==> src/rtl/regfile_write_arbiter.sv <==
// Register file write-port sequencer and arbiter.
// After reset it zeroes registers 1..2^REGBITS-1, one per cycle. It then shares
// the single write port between requester A (execute) and requester B (memory)
// using a round-robin pointer. All write-port outputs are registered.
module regfile_write_arbiter #(
  parameter int WIDTH   = 32,
  parameter int REGBITS = 5
) (
  input  logic               clk,
  input  logic               reset,
  input  logic               req_a_valid,
  output logic               req_a_ready,
  input  logic [REGBITS-1:0] req_a_addr,
  input  logic [WIDTH-1:0]   req_a_data,
  input  logic               req_b_valid,
  output logic               req_b_ready,
  input  logic [REGBITS-1:0] req_b_addr,
  input  logic [WIDTH-1:0]   req_b_data,
  output logic               regwrite,
  output logic [REGBITS-1:0] wa,
  output logic [WIDTH-1:0]   wd,
  output logic               init_done
);

  typedef enum logic {
    StInit,
    StRun
  } state_e;

  localparam logic [REGBITS-1:0] LastReg  = '1;
  localparam logic [REGBITS-1:0] FirstReg = REGBITS'(1);

  state_e             state_q, state_d;
  logic [REGBITS-1:0] cnt_q, cnt_d;
  logic               ptrB_q, ptrB_d;
  logic               regwrite_q, regwrite_d;
  logic [REGBITS-1:0] wa_q, wa_d;
  logic [WIDTH-1:0]   wd_q, wd_d;
  logic               initDone_q, initDone_d;
  logic               grantA, grantB;

  // State register: INIT after reset, RUN forever once the last register is launched.
  always_ff @(posedge clk or posedge reset) begin
    if (reset) state_q <= StInit;
    else       state_q <= state_d;
  end

  // Next state: leave INIT on the edge that launches the highest register address.
  always_comb begin
    state_d = state_q;
    if (state_q == StInit && cnt_q == LastReg) state_d = StRun;
  end

  // Grant outputs: only in RUN; when both requesters are valid, the pointer decides.
  always_comb begin
    grantA = 1'b0;
    grantB = 1'b0;
    if (state_q == StRun) begin
      grantA = req_a_valid && (!req_b_valid || !ptrB_q);
      grantB = req_b_valid && (!req_a_valid ||  ptrB_q);
    end
  end

  assign req_a_ready = grantA;
  assign req_b_ready = grantB;

  // Datapath next-state: init sweep, or the accepted write; writes to register 0 are dropped.
  always_comb begin
    cnt_d      = cnt_q;
    ptrB_d     = ptrB_q;
    regwrite_d = 1'b0;
    wa_d       = wa_q;
    wd_d       = wd_q;
    initDone_d = initDone_q;
    if (state_q == StInit) begin
      regwrite_d = 1'b1;
      wa_d       = cnt_q;
      wd_d       = '0;
      cnt_d      = cnt_q + 1'b1;
    end else begin
      initDone_d = 1'b1;
      if (grantA) begin
        wa_d       = req_a_addr;
        wd_d       = req_a_data;
        regwrite_d = (req_a_addr != '0);
        ptrB_d     = 1'b1;
      end else if (grantB) begin
        wa_d       = req_b_addr;
        wd_d       = req_b_data;
        regwrite_d = (req_b_addr != '0);
        ptrB_d     = 1'b0;
      end
    end
  end

  // Datapath registers: reset discards any accepted-but-unwritten request and restarts init at 1.
  always_ff @(posedge clk or posedge reset) begin
    if (reset) begin
      cnt_q      <= FirstReg;
      ptrB_q     <= 1'b0;
      regwrite_q <= 1'b0;
      wa_q       <= '0;
      wd_q       <= '0;
      initDone_q <= 1'b0;
    end else begin
      cnt_q      <= cnt_d;
      ptrB_q     <= ptrB_d;
      regwrite_q <= regwrite_d;
      wa_q       <= wa_d;
      wd_q       <= wd_d;
      initDone_q <= initDone_d;
    end
  end

  assign regwrite  = regwrite_q;
  assign wa        = wa_q;
  assign wd        = wd_q;
  assign init_done = initDone_q;

endmodule

==> config.mk <==
export PLATFORM = ihp-sg13g2
export DESIGN_NAME = regfile_write_arbiter
export DESIGN_NICKNAME = d
export VERILOG_FILES = /design/src/rtl/regfile_write_arbiter.sv
export SDC_FILE = /design/constraint.sdc
export NUM_CORES = 1
export LEC_CHECK = 0
export BUFFER_PORTS_ARGS = -buffer_cell sg13g2_buf_4
export CAP_MARGIN = 20
export CORE_UTILIZATION = 53
export DETAILED_ROUTE_END_ITERATION = 12
export PLACE_DENSITY = 0.87
export SLEW_MARGIN = 20
export SYNTH_ARGS = -nofsm -noshare
export SYNTH_HDL_FRONTEND = slang
export SYNTH_SLANG_ARGS = --single-unit
==> constraint.sdc <==
create_clock -name clk -period 2 [get_ports clk]
set_input_delay 0.1 -clock clk [delete_from_list [all_inputs] [get_ports clk]]
set_output_delay 0.1 -clock clk [all_outputs]
set_load 0.01 [all_outputs]
# After elaboration in Yosys (flattened, before gate mapping)
# Index checks and enable logic that the tools add are counted.
# word_totals
ff_bits,46
wordCells,36
inputBits,78
output_inout_bits,41
# op_classes
addsub,1
bitwise,1
eq_ne,2
reduce_logical,12
muxes,13
# op_table
op,n
two-way mux 32 bit,3
two-way mux 5 bit,3
nonzero test 5 bit,2
two-way mux 1 bit,7
adder 5 x 1 -> 5 bit (second input constant),1
equality test 5 bit (second input constant),1
logical AND 1 bit,3
zero test 1 bit,3
inequality test 3 bit (second input constant),1
logical OR 1 bit,2
AND reduction 2 bit,1
nonzero test 2 bit,1
NOT 1 bit,1

# Longest topological paths before layout
# Gate-level depths: netlist of run 1.
# depth
word_depth,7
ltp_mapped,6
mapped_depth_nobuf,4

# Worst setup path after synthesis of run 1
# Ideal clock, no wire load.
# synth_path
kind,reg2reg
startpoint,register ptrB_q
endpoint,register wd_q[0] (netlist: wd[0])
t_required_ns,1.878
arrival_time_ns,0.791
synth_period_minus_slack_ns,0.913
n_path_buf,2
stages_incl_launch_ff,7
setup_time_ns,0.122
path_slack_ns,1.087
path_cell_list,dfrbpq_1 nand2_2 and3_1 buf_8 buf_16 mux2_1 mux2_1
# synth_via
elab_chain_len,6
elab_cells_between_ends,10
cone_classes,eq/ne: 1; mux: 4; reduce/logical: 5
# synth_lines
item,line,rtl
"start, declared",35,"logic ptrB_q, ptrB_d;"
"start signal, assigned",107,ptrB_q <= ptrB_d;
zero test 1 bit *,59,grantA = req_a_valid && (!req_b_valid || !ptrB_q);
logical OR 1 bit *,59,
logical AND 1 bit *,59,
two-way mux 1 bit *,58,if (state_q == StRun) begin
net req_a_ready,12,"output logic req_a_ready,"
two-way mux 32 bit,82,if (grantA) begin
two-way mux 32 bit,75,if (state_q == StInit) begin
"end signal, assigned",110,wd_q <= wd_d;
"end, declared",38,"logic [WIDTH-1:0] wd_q, wd_d;"
# The timed path passes the listed nets; every way through them passes the cells marked *.
# A chain may end at the register's enable or synchronous reset.

# Worst setup path in the final report of run 1
# layout_path
startpoint,register state_q
endpoint,register wd_q[12] (netlist: wd[12])
# layout_via
elab_chain_len,3
elab_cells_between_ends,5
cone_classes,eq/ne: 1; mux: 4
# layout_lines
item,line,rtl
"start, declared",33,"state_e state_q, state_d;"
"start signal, assigned",44,if (reset) state_q <= StInit;
"start signal, assigned",45,else state_q <= state_d;
two-way mux 1 bit,58,
two-way mux 32 bit,82,
two-way mux 32 bit,75,
# Parallel ways exist; a longest one is shown, timed or not.

==> run summary, run 1 <==
The worst setup path is launched from a flip-flop. The core region is 8400 um^2. Clock-pin slew was measured on the worst setup and hold paths at 0.04 ns. The setup clock skew after layout is 0.00302 ns. The number of nets with antenna violations after routing came out at 0.

The cell type contributing the most total cell area after synthesis is sg13g2_dfrbpq_1. The number of antenna violations at the first check in global routing came out at 0. The vias per cell is 5.53. The post-CTS setup repair buffer count came out at 0. Once the clock tree was built, the resizer swapped 0 gates to a different size. The synthesized netlist occupies a cell area of 4580 um^2.

Dividing the synthesized area by the synthesized cell count gives 21.3 um^2. The routed design has 10100 um of wire. The maximum clock path buffer count is 2. The unique cell type count in the Yosys netlist came out at 29.

STA classifies the critical path endpoint as a flip-flop. The delay contributed by the slowest stage of the critical path came out at 0.30 ns. The tightest min-delay check is of the primary input to flip-flop type. Setup repair after global routing left no endpoint under its margin.

After floorplanning, the core was divided into 24 placement rows. The area growth from synthesis to layout came out at 38.6%. The number of DRC violations after detailed-routing iteration 0 is 110. The synthesized instance count is 215.

For this design, the slowest cell found on the critical path is sg13g2_nor3_2. The number of max-fanout violations in the final report came out at 0. The leakage power figure is 191 nW. The critical path in this run is classified as flip-flop to flip-flop. Once the floorplan was initialized, standard cells occupied 54.5% of the core. The number of antenna cells inserted came out at 0. The die is 128 um wide. The number of buffers created by CTS is 9. The largest net degree at the start of global routing is 9. The overall die area is 16400 um^2. The number of max-capacitance violations reported came out at 0. The share of final-layout standard cells stronger than drive strength 1 came out at 37.5%. The maximum clock frequency is 673 MHz. The count of yosys warnings during synthesis is 1.

The measured slew at the worst slew-check pin came out at 0.325 ns. The number of vias in the routed layout came out at 1974. The global-route usage over all layers is 8.71%. Dividing the detail-routed wire length by the instance count gives 28.3 um.

The global-route wire length before repair came out at 15300 um. In this run the count of I/O pins placed on the die edge is 119. The weighted congestion at the end of routability-driven global placement is 0.546.

The number of H-tree levels is 3. The die is 128 um tall. The number of global-route vias before repair is 2201.

The number of iterations in the first detailed-routing pass came out at 4. At the later pin of the worst-skew pair, clock insertion delay measures 0.23 ns. For this run, design rule violations remaining after detail routing come to 0. Among all flip-flop cells after synthesis, the most frequent one is sg13g2_dfrbpq_1. The final critical path takes up 74.3% of the cycle.

The worst path arrival time is 1.60 ns. The area used by multi-input combinational logic came out at 2000 um^2. The worst IR drop on VDD is 4.32 mV. In this design, the critical path's most frequently occurring cell is sg13g2_buf_1.

Global routing finished with a remaining overflow of 0. The total nets after synthesis is 293. The number of fill cells in the layout is 343.

In the final layout, flip-flops and latches occupy 2250 um^2. The required time at the endpoint of the critical path is 2.11 ns. The synthesis-stage register bit count is 46.

On the final layout, the worst hold slack is 0.102 ns. The tree is rooted in a sg13g2_buf_4. After synthesis, the cell types taking the most area are sg13g2_dfrbpq_1 49%, sg13g2_mux2_1 24%, sg13g2_and2_1 6.9%. The most frequent cell after synthesis is sg13g2_mux2_1.

The worst relative slew slack is 87.1%. Of all nets on the critical path, the largest fanout is 8. The share of the synthesized area in the top cell type is 49.2%. The number of endpoints with negative hold slack in the final report came out at 0. After clock tree synthesis, the flow added hold-fix buffers numbering 0. For this design, the sink count on the clock tree is 46. The total power per unit cell area came out at 338 nW/um^2. The critical path goes through buf_1 > inv_2 > nor3_2 > buf_1 > buf_1 > mux2_1. Summing the sequential cell areas from Yosys gives 49.2% of the chip area.

In this design, the largest share of critical-path delay is due to buffers and inverters. The number of buffers and inverters on the critical path came out at 4. For this run, the post-layout net count is 435. The post-layout minimum cycle time is 1.49 ns. In this run the tool buffered the top-level ports with 118 buffer cells. The run finished with clean final reports. The well tap count came out at 0. Once layout is complete, the utilization of the core stands at 75.5%. The count of endpoints failing setup in the final report is 0. The final setup TNS is 0 ns.

By count the netlist is led by 61 x sg13g2_mux2_1, 46 x sg13g2_dfrbpq_1, 35 x sg13g2_and2_1. The post-DP HPWL is 8600 um. The number of pins with negative max-slew slack in the final report is 0. TritonCTS built the clock tree.
[cell usage in the layout, fill, tap and decap left out]
master and n:
sg13g2_xnor2_1 4, sg13g2_a21oi_1 5, sg13g2_buf_2 1, sg13g2_a221oi_1 5, sg13g2_nand3_1 4, sg13g2_nand2_1 5, sg13g2_and2_1 35, sg13g2_inv_2 1
sg13g2_buf_1 26, sg13g2_xor2_1 1, sg13g2_mux2_1 61, sg13g2_or4_1 1, sg13g2_mux2_2 3, sg13g2_dfrbpq_1 46, sg13g2_nor2_1 4, sg13g2_or2_1 1
sg13g2_nor3_2 1, sg13g2_nand4_1 1, sg13g2_nand2b_1 2, sg13g2_nand2_2 1, sg13g2_a22oi_1 3, sg13g2_buf_4 127, sg13g2_nor4_1 1, sg13g2_o21ai_1 5
sg13g2_inv_1 9, sg13g2_a21o_1 3, sg13g2_and3_1 1
[worst min-delay path, stage by stage]
cell and delay, ns:
sg13g2_buf_4 0.07, sg13g2_a21oi_1 0.09, sg13g2_a21oi_1 0.04
[per-stage QoR]
stage	setup slack (ns)	total power, W	std cells	cell area [um^2]
6_report	0.515	0.00215	357	6350
5_1_grt	0.376	0.00223	357	6350
4_1_cts	0.500	0.00216	357	6350
3_5_place_dp	0.505	0.00180	346	6210
3_3_place_gp	0.629	0.00179	346	6210
2_1_floorplan	0.889	0.00158	215	4580
[sequential cells by signal, summed over array words and instances (netlist names)]
signal     count
regwrite       1
cnt_q          5
state_q        1
ptrB_q         1
wa             5
init_done      1
wd            32
[path summary, 6_finish.rpt]
| check | slack [ns] | to | start | cells after the start |
|---|---|---|---|---|
| setup reg to reg | 0.51 | wd[12] | state_q | 6 |
| hold / removal | 0.10 | ptrB_q | req_a_valid | 3 |
| hold reg to reg | 0.30 | regwrite | state_q | 1 |
| max in group asynchronous | 1.27 | wd[24] | reset | 4 |
| min in group asynchronous | 0.21 | cnt_q[2] | reset | 2 |
| setup / recovery | 0.51 | wd[12] | state_q | 6 |
[report_power, final]
| group | internal [W] | total [W] | switching (W) |
|---|---|---|---|
| combinational | 0.000278 | 0.000419 | 0.000141 |
| clock | 0.000168 | 0.000362 | 0.000194 |
| sequential | 0.00133 | 0.00137 | 0.0000386 |
[cells by family (layout without fill, tap and decap cells)]
family	Yosys count	in the layout	share of synthesized area (%)
flip-flops	46	46	49.2
XOR/XNOR	5	5	1.58
multiplexers	64	64	25.5
AND/OR/NAND/NOR	57	57	11.4
AO/OA/AOI/OAI	21	21	5.11
buffers and inverters	22	164	7.21
[area by class of cell]
class	count	area share (%)
inverters	8	0.715
repair buffers	145	30.1
flip-flops and latches	46	35.5
clock inverters	2	0.172
clock buffers	9	2.06
multi-input cells	147	31.4
[metal layers]
metal   share of wire, %  GRT usage [%]  wire (um)
Metal4               1.1              0        116
Metal5                 0              0          0
Metal3                45           13.5       4540
Metal2                54           22.4       5430
(Power assumes the default switching activity.)
==> inputs of run 2 (changes only) <==
- ABC_AREA: not set -> 1
- CORE_UTILIZATION: 53 -> 44
- PLACE_DENSITY: 0.87 -> 0.78
- clock period: 2 -> 1.29 ns (I/O delays scaled with it)
==> run summary, run 2 <==
The flow ran to the end, and the final reports show no timing, DRC or antenna violations. In this run switching power makes up 19.7% of total power. The clock period could shrink to 1.15 ns. The worst setup path is launched from a flip-flop.

In this run, distinct cell masters in the synthesized netlist total 24. The number of remaining DRC errors is 0. The synthesized instance count is 262. The well tap count is 0.

The number of iterations in the first detailed-routing pass is 4. Yosys attributes the largest share of cell area to sg13g2_dfrbpq_1 52%, sg13g2_a21oi_2 9.7%, sg13g2_a21oi_1 8.6%. The die width came out at 134 um.

The post-detailed-routing wire length is 11500 um. TritonCTS built the clock tree. The largest net degree at the start of global routing is 9. The flip-flop count of the largest register after layout came out at 32. The core utilization of the finished layout is 72.4%. The commonest cells after synthesis are 46 x sg13g2_dfrbpq_1, 41 x sg13g2_a21oi_1, 38 x sg13g2_nor2_1. The number of max-capacitance violations reported came out at 0. In the post-synthesis netlist, the cell with the most instances is sg13g2_dfrbpq_1.

Of the available clock period, the critical path in the final layout requires 88.8%. Static timing analysis puts the maximum clock frequency at 873 MHz. The cell sitting at the root of the clock tree is a sg13g2_buf_4.

In the routed layout, each cell is associated on average with a via count of 5.39. The most common library cell in the layout ignoring fill and taps is sg13g2_buf_4. In this run the tool buffered the top-level ports with 118 buffer cells. The share of power burned in the clock network is 17.1%. The required time at the endpoint of the critical path came out at 1.23 ns. The post-CTS setup repair buffer count is 0. The weighted congestion at the end of routability-driven global placement is 0.511. In the final timing run, aggregate negative setup slack is 0 ns.

The category of the worst setup path capture point is an output port. The first routing iteration left 112 violations. The total power per unit cell area is 499 nW/um^2. The cell area that synthesis handed to floorplanning was 4350 um^2. In the synthesized netlist the dominant register cell turns out to be sg13g2_dfrbpq_1. The total number of nets in the final design is 515.

The number of standard-cell rows in the floorplan is 25. The global-route usage over all layers came out at 8.83%. The portion of the post-synthesis area used by sequential elements came out at 51.8%. The post-DP HPWL came out at 9000 um. The synthesis-stage register bit count came out at 46.

The number of global-route vias before repair came out at 2448. The internal cell power came out at 0.00271 W. Setup repair after global routing left no endpoint under its margin. Each instance of the synthesized netlist takes up on average 16.6 um^2. The detail-routed net length per standard cell is 26.2 um. The number of pins with negative max-slew slack in the final report is 0. In this run the power spent charging and discharging nets is 0.000664 W. The measured slew at the worst slew-check pin came out at 0.243 ns. Headroom to the max-slew limit came out at 90.3%. During I/O placement, the number of pins put on the boundary was 119. The number of max-fanout violations in the final report is 0. The proportion of power drawn by flip-flops and latches came out at 62.3%.

The share of the synthesized area in the top cell type is 51.8%. The maximum clock path buffer count came out at 2. Of the cells placed in the final design, the portion with a size suffix greater than 1 is 47.4%. The count of yosys warnings during synthesis came out at 1.

The reg2reg setup slack is 0.16 ns. IR analysis of the VDD net gives a maximum drop of 7.20 mV. The setup clock skew after layout came out at 0.00380 ns. The number of H-tree levels is 3.

The insertion delay to the later sink of the worst-skew pair is 0.23 ns. The die span in y is 134 um. The clock-pin slew on the worst setup and hold paths came out at 0.05 ns. The number of antenna violations at the first check in global routing is 0. The total nets after synthesis is 340. The area of the core came out at 9340 um^2. The count of nets left with antenna violations once routing finished came out at 0. The maximum fanout along the worst path came out at 7.

The count of endpoints failing setup in the final report came out at 0. The critical path starts at state_q. The kind of path behind the tightest hold check is primary input to flip-flop. The number of antenna cells inserted is 0.

The area growth from synthesis to layout came out at 55.7%. The global-route wire length before repair came out at 17500 um. The residual overflow from global routing came out at 0. The relative contribution of combinational cells to total power came out at 20.6%. Data on the critical path arrives at its endpoint at 1.08 ns. The number of endpoints with negative hold slack in the final report came out at 0.

The start point of the worst hold path is req_b_data[31]. The startpoint of the lowest-slack register-to-register path is state_q. By startpoint and endpoint, the worst setup path is classified as flip-flop to output port. Leaving out fill and tap cells, the most frequent cells in the layout are 128 x sg13g2_buf_4, 45 x sg13g2_dfrbpq_1, 41 x sg13g2_a21oi_1. Summed over all instances, the cell type with the most area after synthesis is sg13g2_dfrbpq_1. The analysis attributes to cell leakage a power of 222 nW. The overall die area came out at 18100 um^2. The number of vias in the routed layout is 2356. The sink count of the clock tree is 46. The number of buffers created by CTS came out at 9.

The initial core utilization came out at 46.5%.
run 2: routing by layer:
metal / global-route usage [%] / part of all wire (%) / routed length, um / vias up
Metal1: - / - / - / 1248
Metal2: 24.2 / 58 / 6610 / 1087
Metal3: 12.5 / 41 / 4720 / 21
Metal4: 0 / 1.2 / 132 / 0
Metal5: 0 / 0 / 0 / -
run 2: path summary, 6_finish.rpt:
check,to,cells after the start
worst max register to register,wd[7],7
worst min register to register,cnt_q[3],1
min in group asynchronous,wd[5],2
worst min-delay path,wd[31],3
max in group asynchronous,wd[12],3
worst max-delay path,req_a_ready,7
run 2: final cells by class:
cell class | instances | area, um^2
fill | 455 | 2570
clock buffer | 9 | 131
multi-input combinational | 188 | 1850
inverter | 13 | 79.8
clock inverter | 2 | 10.9
timing repair buffer | 179 | 2450
sequential | 46 | 2260
run 2: power by group through the flow:
stage	combinational, W	sequential (W)	clock, W
after CTS	0.000697	0.00210	0.000590
final	0.000697	0.00210	0.000576
after detailed placement	0.000645	0.00212	0
after global routing	0.000754	0.00211	0.000636
after floorplan	0.000232	0.00214	0
after global placement	0.000634	0.00212	0
run 2: stage by stage:
step | instances | hold WS, ns | area (um^2) | total power [W] | worst slack (ns)
floorplan | 262 | 0.172 | 4350 | 0.00238 | 0.214
global placement | 399 | 0.237 | 6180 | 0.00276 | 0.155
detailed placement | 399 | 0.240 | 6180 | 0.00277 | 0.0858
CTS | 435 | 0.000440 | 6730 | 0.00339 | 0.0626
global route | 437 | 0.00209 | 6770 | 0.00350 | 0.0410
finish | 437 | 0.0115 | 6770 | 0.00338 | 0.144
run 2: repair_timing:
action                                  4_1_cts  5_1_grt
hold buffers                                 25        2
endpoints found under the setup margin        0        9
hold endpoints to repair                     25        2
gates resized for setup                       0        3
run 2: cells by family (layout without fill, tap and decap cells):
family,Yosys count,in the layout,share of synthesized area (%)
AND/OR/NAND/NOR,109,109,21.8
AO/OA/AOI/OAI,75,75,19.4
flip-flops,46,46,51.8
buffers and inverters,28,203,5.72
XOR/XNOR,4,4,1.34
run 2: worst max-delay path: stages (launching register included):
cell and delay [ns]:
sg13g2_dfrbpq_2 0.22, sg13g2_nand2_1 0.07, sg13g2_inv_2 0.04, sg13g2_nand2_2 0.10, sg13g2_inv_4 0.06, sg13g2_buf_2 0.12, sg13g2_buf_1 0.11, sg13g2_buf_4 0.11
==> inputs of run 3 (changes only) <==
- CORE_MARGIN: not set -> 24
==> run summary, run 3 (same netlist as run 2, synthesis figures left out) <==
Setup repair after global routing left no endpoint under its margin. The maximum fanout along the worst path came out at 8. The Metal4 wire length came out at 292 um.

The post-layout instance count excluding filler cells came out at 437. The minimum setup slack after placement is 0.184 ns. Across the routed clock network, the largest skew measured is 0.00493 ns. The total number of nets in the final design is 515.

The number of buffers created by CTS is 9. On the critical path the largest part of the delay comes from buffers and inverters. The final setup TNS is 0 ns. The Metal2 wire length came out at 6720 um.

Measured against its own limit, the worst slew margin works out to 84.8%. The flip-flop count of the largest register after layout is 32. The number of DRC violations after detailed-routing iteration 0 is 177. The cell sitting at the root of the clock tree is a sg13g2_buf_4.

In this run the count of I/O pins placed on the die edge is 119. The insertion delay to the later sink of the worst-skew pair is 0.23 ns. The library cell used most frequently in the layout, excluding fill and tap cells, is sg13g2_buf_4.

The detail-routed net length per standard cell is 28.0 um. The number of remaining DRC errors came out at 0. The measured slew at the worst slew-check pin came out at 0.381 ns. The maximum clock path buffer count is 2. For this block, the routed nets add up to 12200 um of wire.

After legalization and detailed placement, the total HPWL measured 9770 um. The number of antenna cells inserted is 0. The post-CTS setup repair buffer count is 0.

The required time at the endpoint of the critical path came out at 1.39 ns. The number of endpoints with negative hold slack in the final report was 0. TritonCTS built the clock tree. The run finished with clean final reports.

The number of nets with antenna violations after routing came out at 0. The die is 147 um tall. Leaving out fill and tap cells, the most frequent cells in the layout are 130 x sg13g2_buf_4, 46 x sg13g2_dfrbpq_1, 41 x sg13g2_a21oi_1. The first global-routing pass estimated 17600 um of wire.

Compared with the post-synthesis result, the final layout area differs by 56.9%. The initial utilization of the core area, before any placement, comes to 46.3%. The worst path arrival time came out at 1.24 ns.

The number of H-tree levels is 3. The weighted congestion at the end of routability-driven global placement is 0.572. The post-layout minimum cycle time came out at 1.13 ns.

The number of standard-cell rows in the floorplan is 25. The die width came out at 147 um. The slowest cell on the critical path is sg13g2_dfrbpq_1. The number of iterations in the first detailed-routing pass is 4. The number of global-route vias before repair came out at 2379.

The share of final-layout standard cells stronger than drive strength 1 came out at 46.2%. CTS saw 46 sinks. The number of max-fanout violations in the final report came out at 0. The number of max-capacitance violations reported is 0.

The worst IR drop on VDD is 22.4 mV. The well tap count came out at 0. The post-placement cell count came out at 395. The largest net degree at the start of global routing is 9. The critical path contains buffers and inverters numbering 3 combined. The worst setup path is launched from a flip-flop. The number of buffers inserted by port buffering is 118. The critical path goes through inv_2 > nor3_2 > buf_8 > buf_2 > a21oi_1 > a21oi_1. The global-route usage over all layers is 7.57%. After clock tree synthesis, the clock-pin slew on the worst setup and hold paths is 0.05 ns. The vias per cell came out at 5.30. The worst setup path is captured at a flip-flop. The maximum clock frequency came out at 883 MHz.

The most numerous cell on the critical path is sg13g2_a21oi_1. Setup slack closes at 0.157 ns. The path class of the tightest hold or removal check is primary input to flip-flop. The area of the core is 9390 um^2. The fraction of the cycle the final worst path needs came out at 87.8%. The total power per unit cell area is 496 nW/um^2. The number of antenna violations at the first check in global routing is 0. The critical path is of the flip-flop to flip-flop type. The residual overflow from global routing is 0. Setup violations remaining at the end of the flow were counted as 0. The number of pins with negative max-slew slack in the final report is 0. The final route contains 2318 vias. The overall die area is 21700 um^2. The analysis attributes to cell leakage a power of 225 nW. The delay contributed by the slowest stage of the critical path is 0.25 ns. The detailed-routed wire length on Metal3 came out at 5200 um.
-- run 3: power by group --
| part | internal (W) | total (W) | switching (W) |
|---|---|---|---|
| Sequential | 0.00205 | 0.00210 | 0.0000523 |
| Combinational | 0.000405 | 0.000703 | 0.000298 |
| Clock | 0.000261 | 0.000577 | 0.000316 |
| Total | 0.00272 | 0.00338 | 0.000666 |
-- run 3: tightest hold or removal path, delay by kind of cell --
kind	cells	cell delay, ns
buffers and inverters	1	0.06
AO/OA/AOI/OAI	1	0.07
AND/OR/NAND/NOR	1	0.04
-- run 3: final timing paths --
check | start | to | slack (ns) | cells after the start
setup / recovery | state_q | wd[23] | 0.16 | 6
hold / removal | req_b_addr[4] | wa[4] | 0.03 | 3
setup reg to reg | state_q | wd[23] | 0.16 | 6
hold reg to reg | cnt_q[3] | cnt_q[3] | 0.29 | 1
max in group asynchronous | reset | wd[13] | 0.67 | 4
min in group asynchronous | reset | wd[1] | 0.17 | 2
-- run 3: final cells by class --
type,instances,area (um^2)
multi-input combinational,188,1850
fill,438,2570
timing repair buffer,179,2500
inverter,13,79.8
sequential,46,2250
clock buffer,9,131
clock inverter,2,10.9
-- run 3: per-layer routing --
| layer | part of all wire (%) | vias to the layer above | GRT usage [%] |
|---|---|---|---|
| Metal1 | - | 1246 | - |
| Metal2 | 55 | 1029 | 19.6 |
| Metal3 | 43 | 43 | 11.6 |
| Metal4 | 2.4 | 0 | 0 |
| Metal5 | 0 | - | 0 |
-- run 3: stage by stage --
stage / cell area, um^2 / hold slack (ns) / util (%) / total power, W
CTS: 6610 / 0.0000454 / 70.4 / 0.00338
global route: 6820 / 0.0217 / 72.7 / 0.00353
finish: 6820 / 0.0328 / 72.7 / 0.00338
detailed placement: 6170 / 0.239 / 65.8 / 0.00278
floorplan: 4350 / 0.172 / - / 0.00238
global placement: 6170 / 0.239 / 65.8 / 0.00276
-- run 3: timing repair --
item | 4_1_cts | 5_1_grt
hold buffers | 18 | 13
hold endpoints to repair | 18 | 13
gates resized for setup | 0 | 0
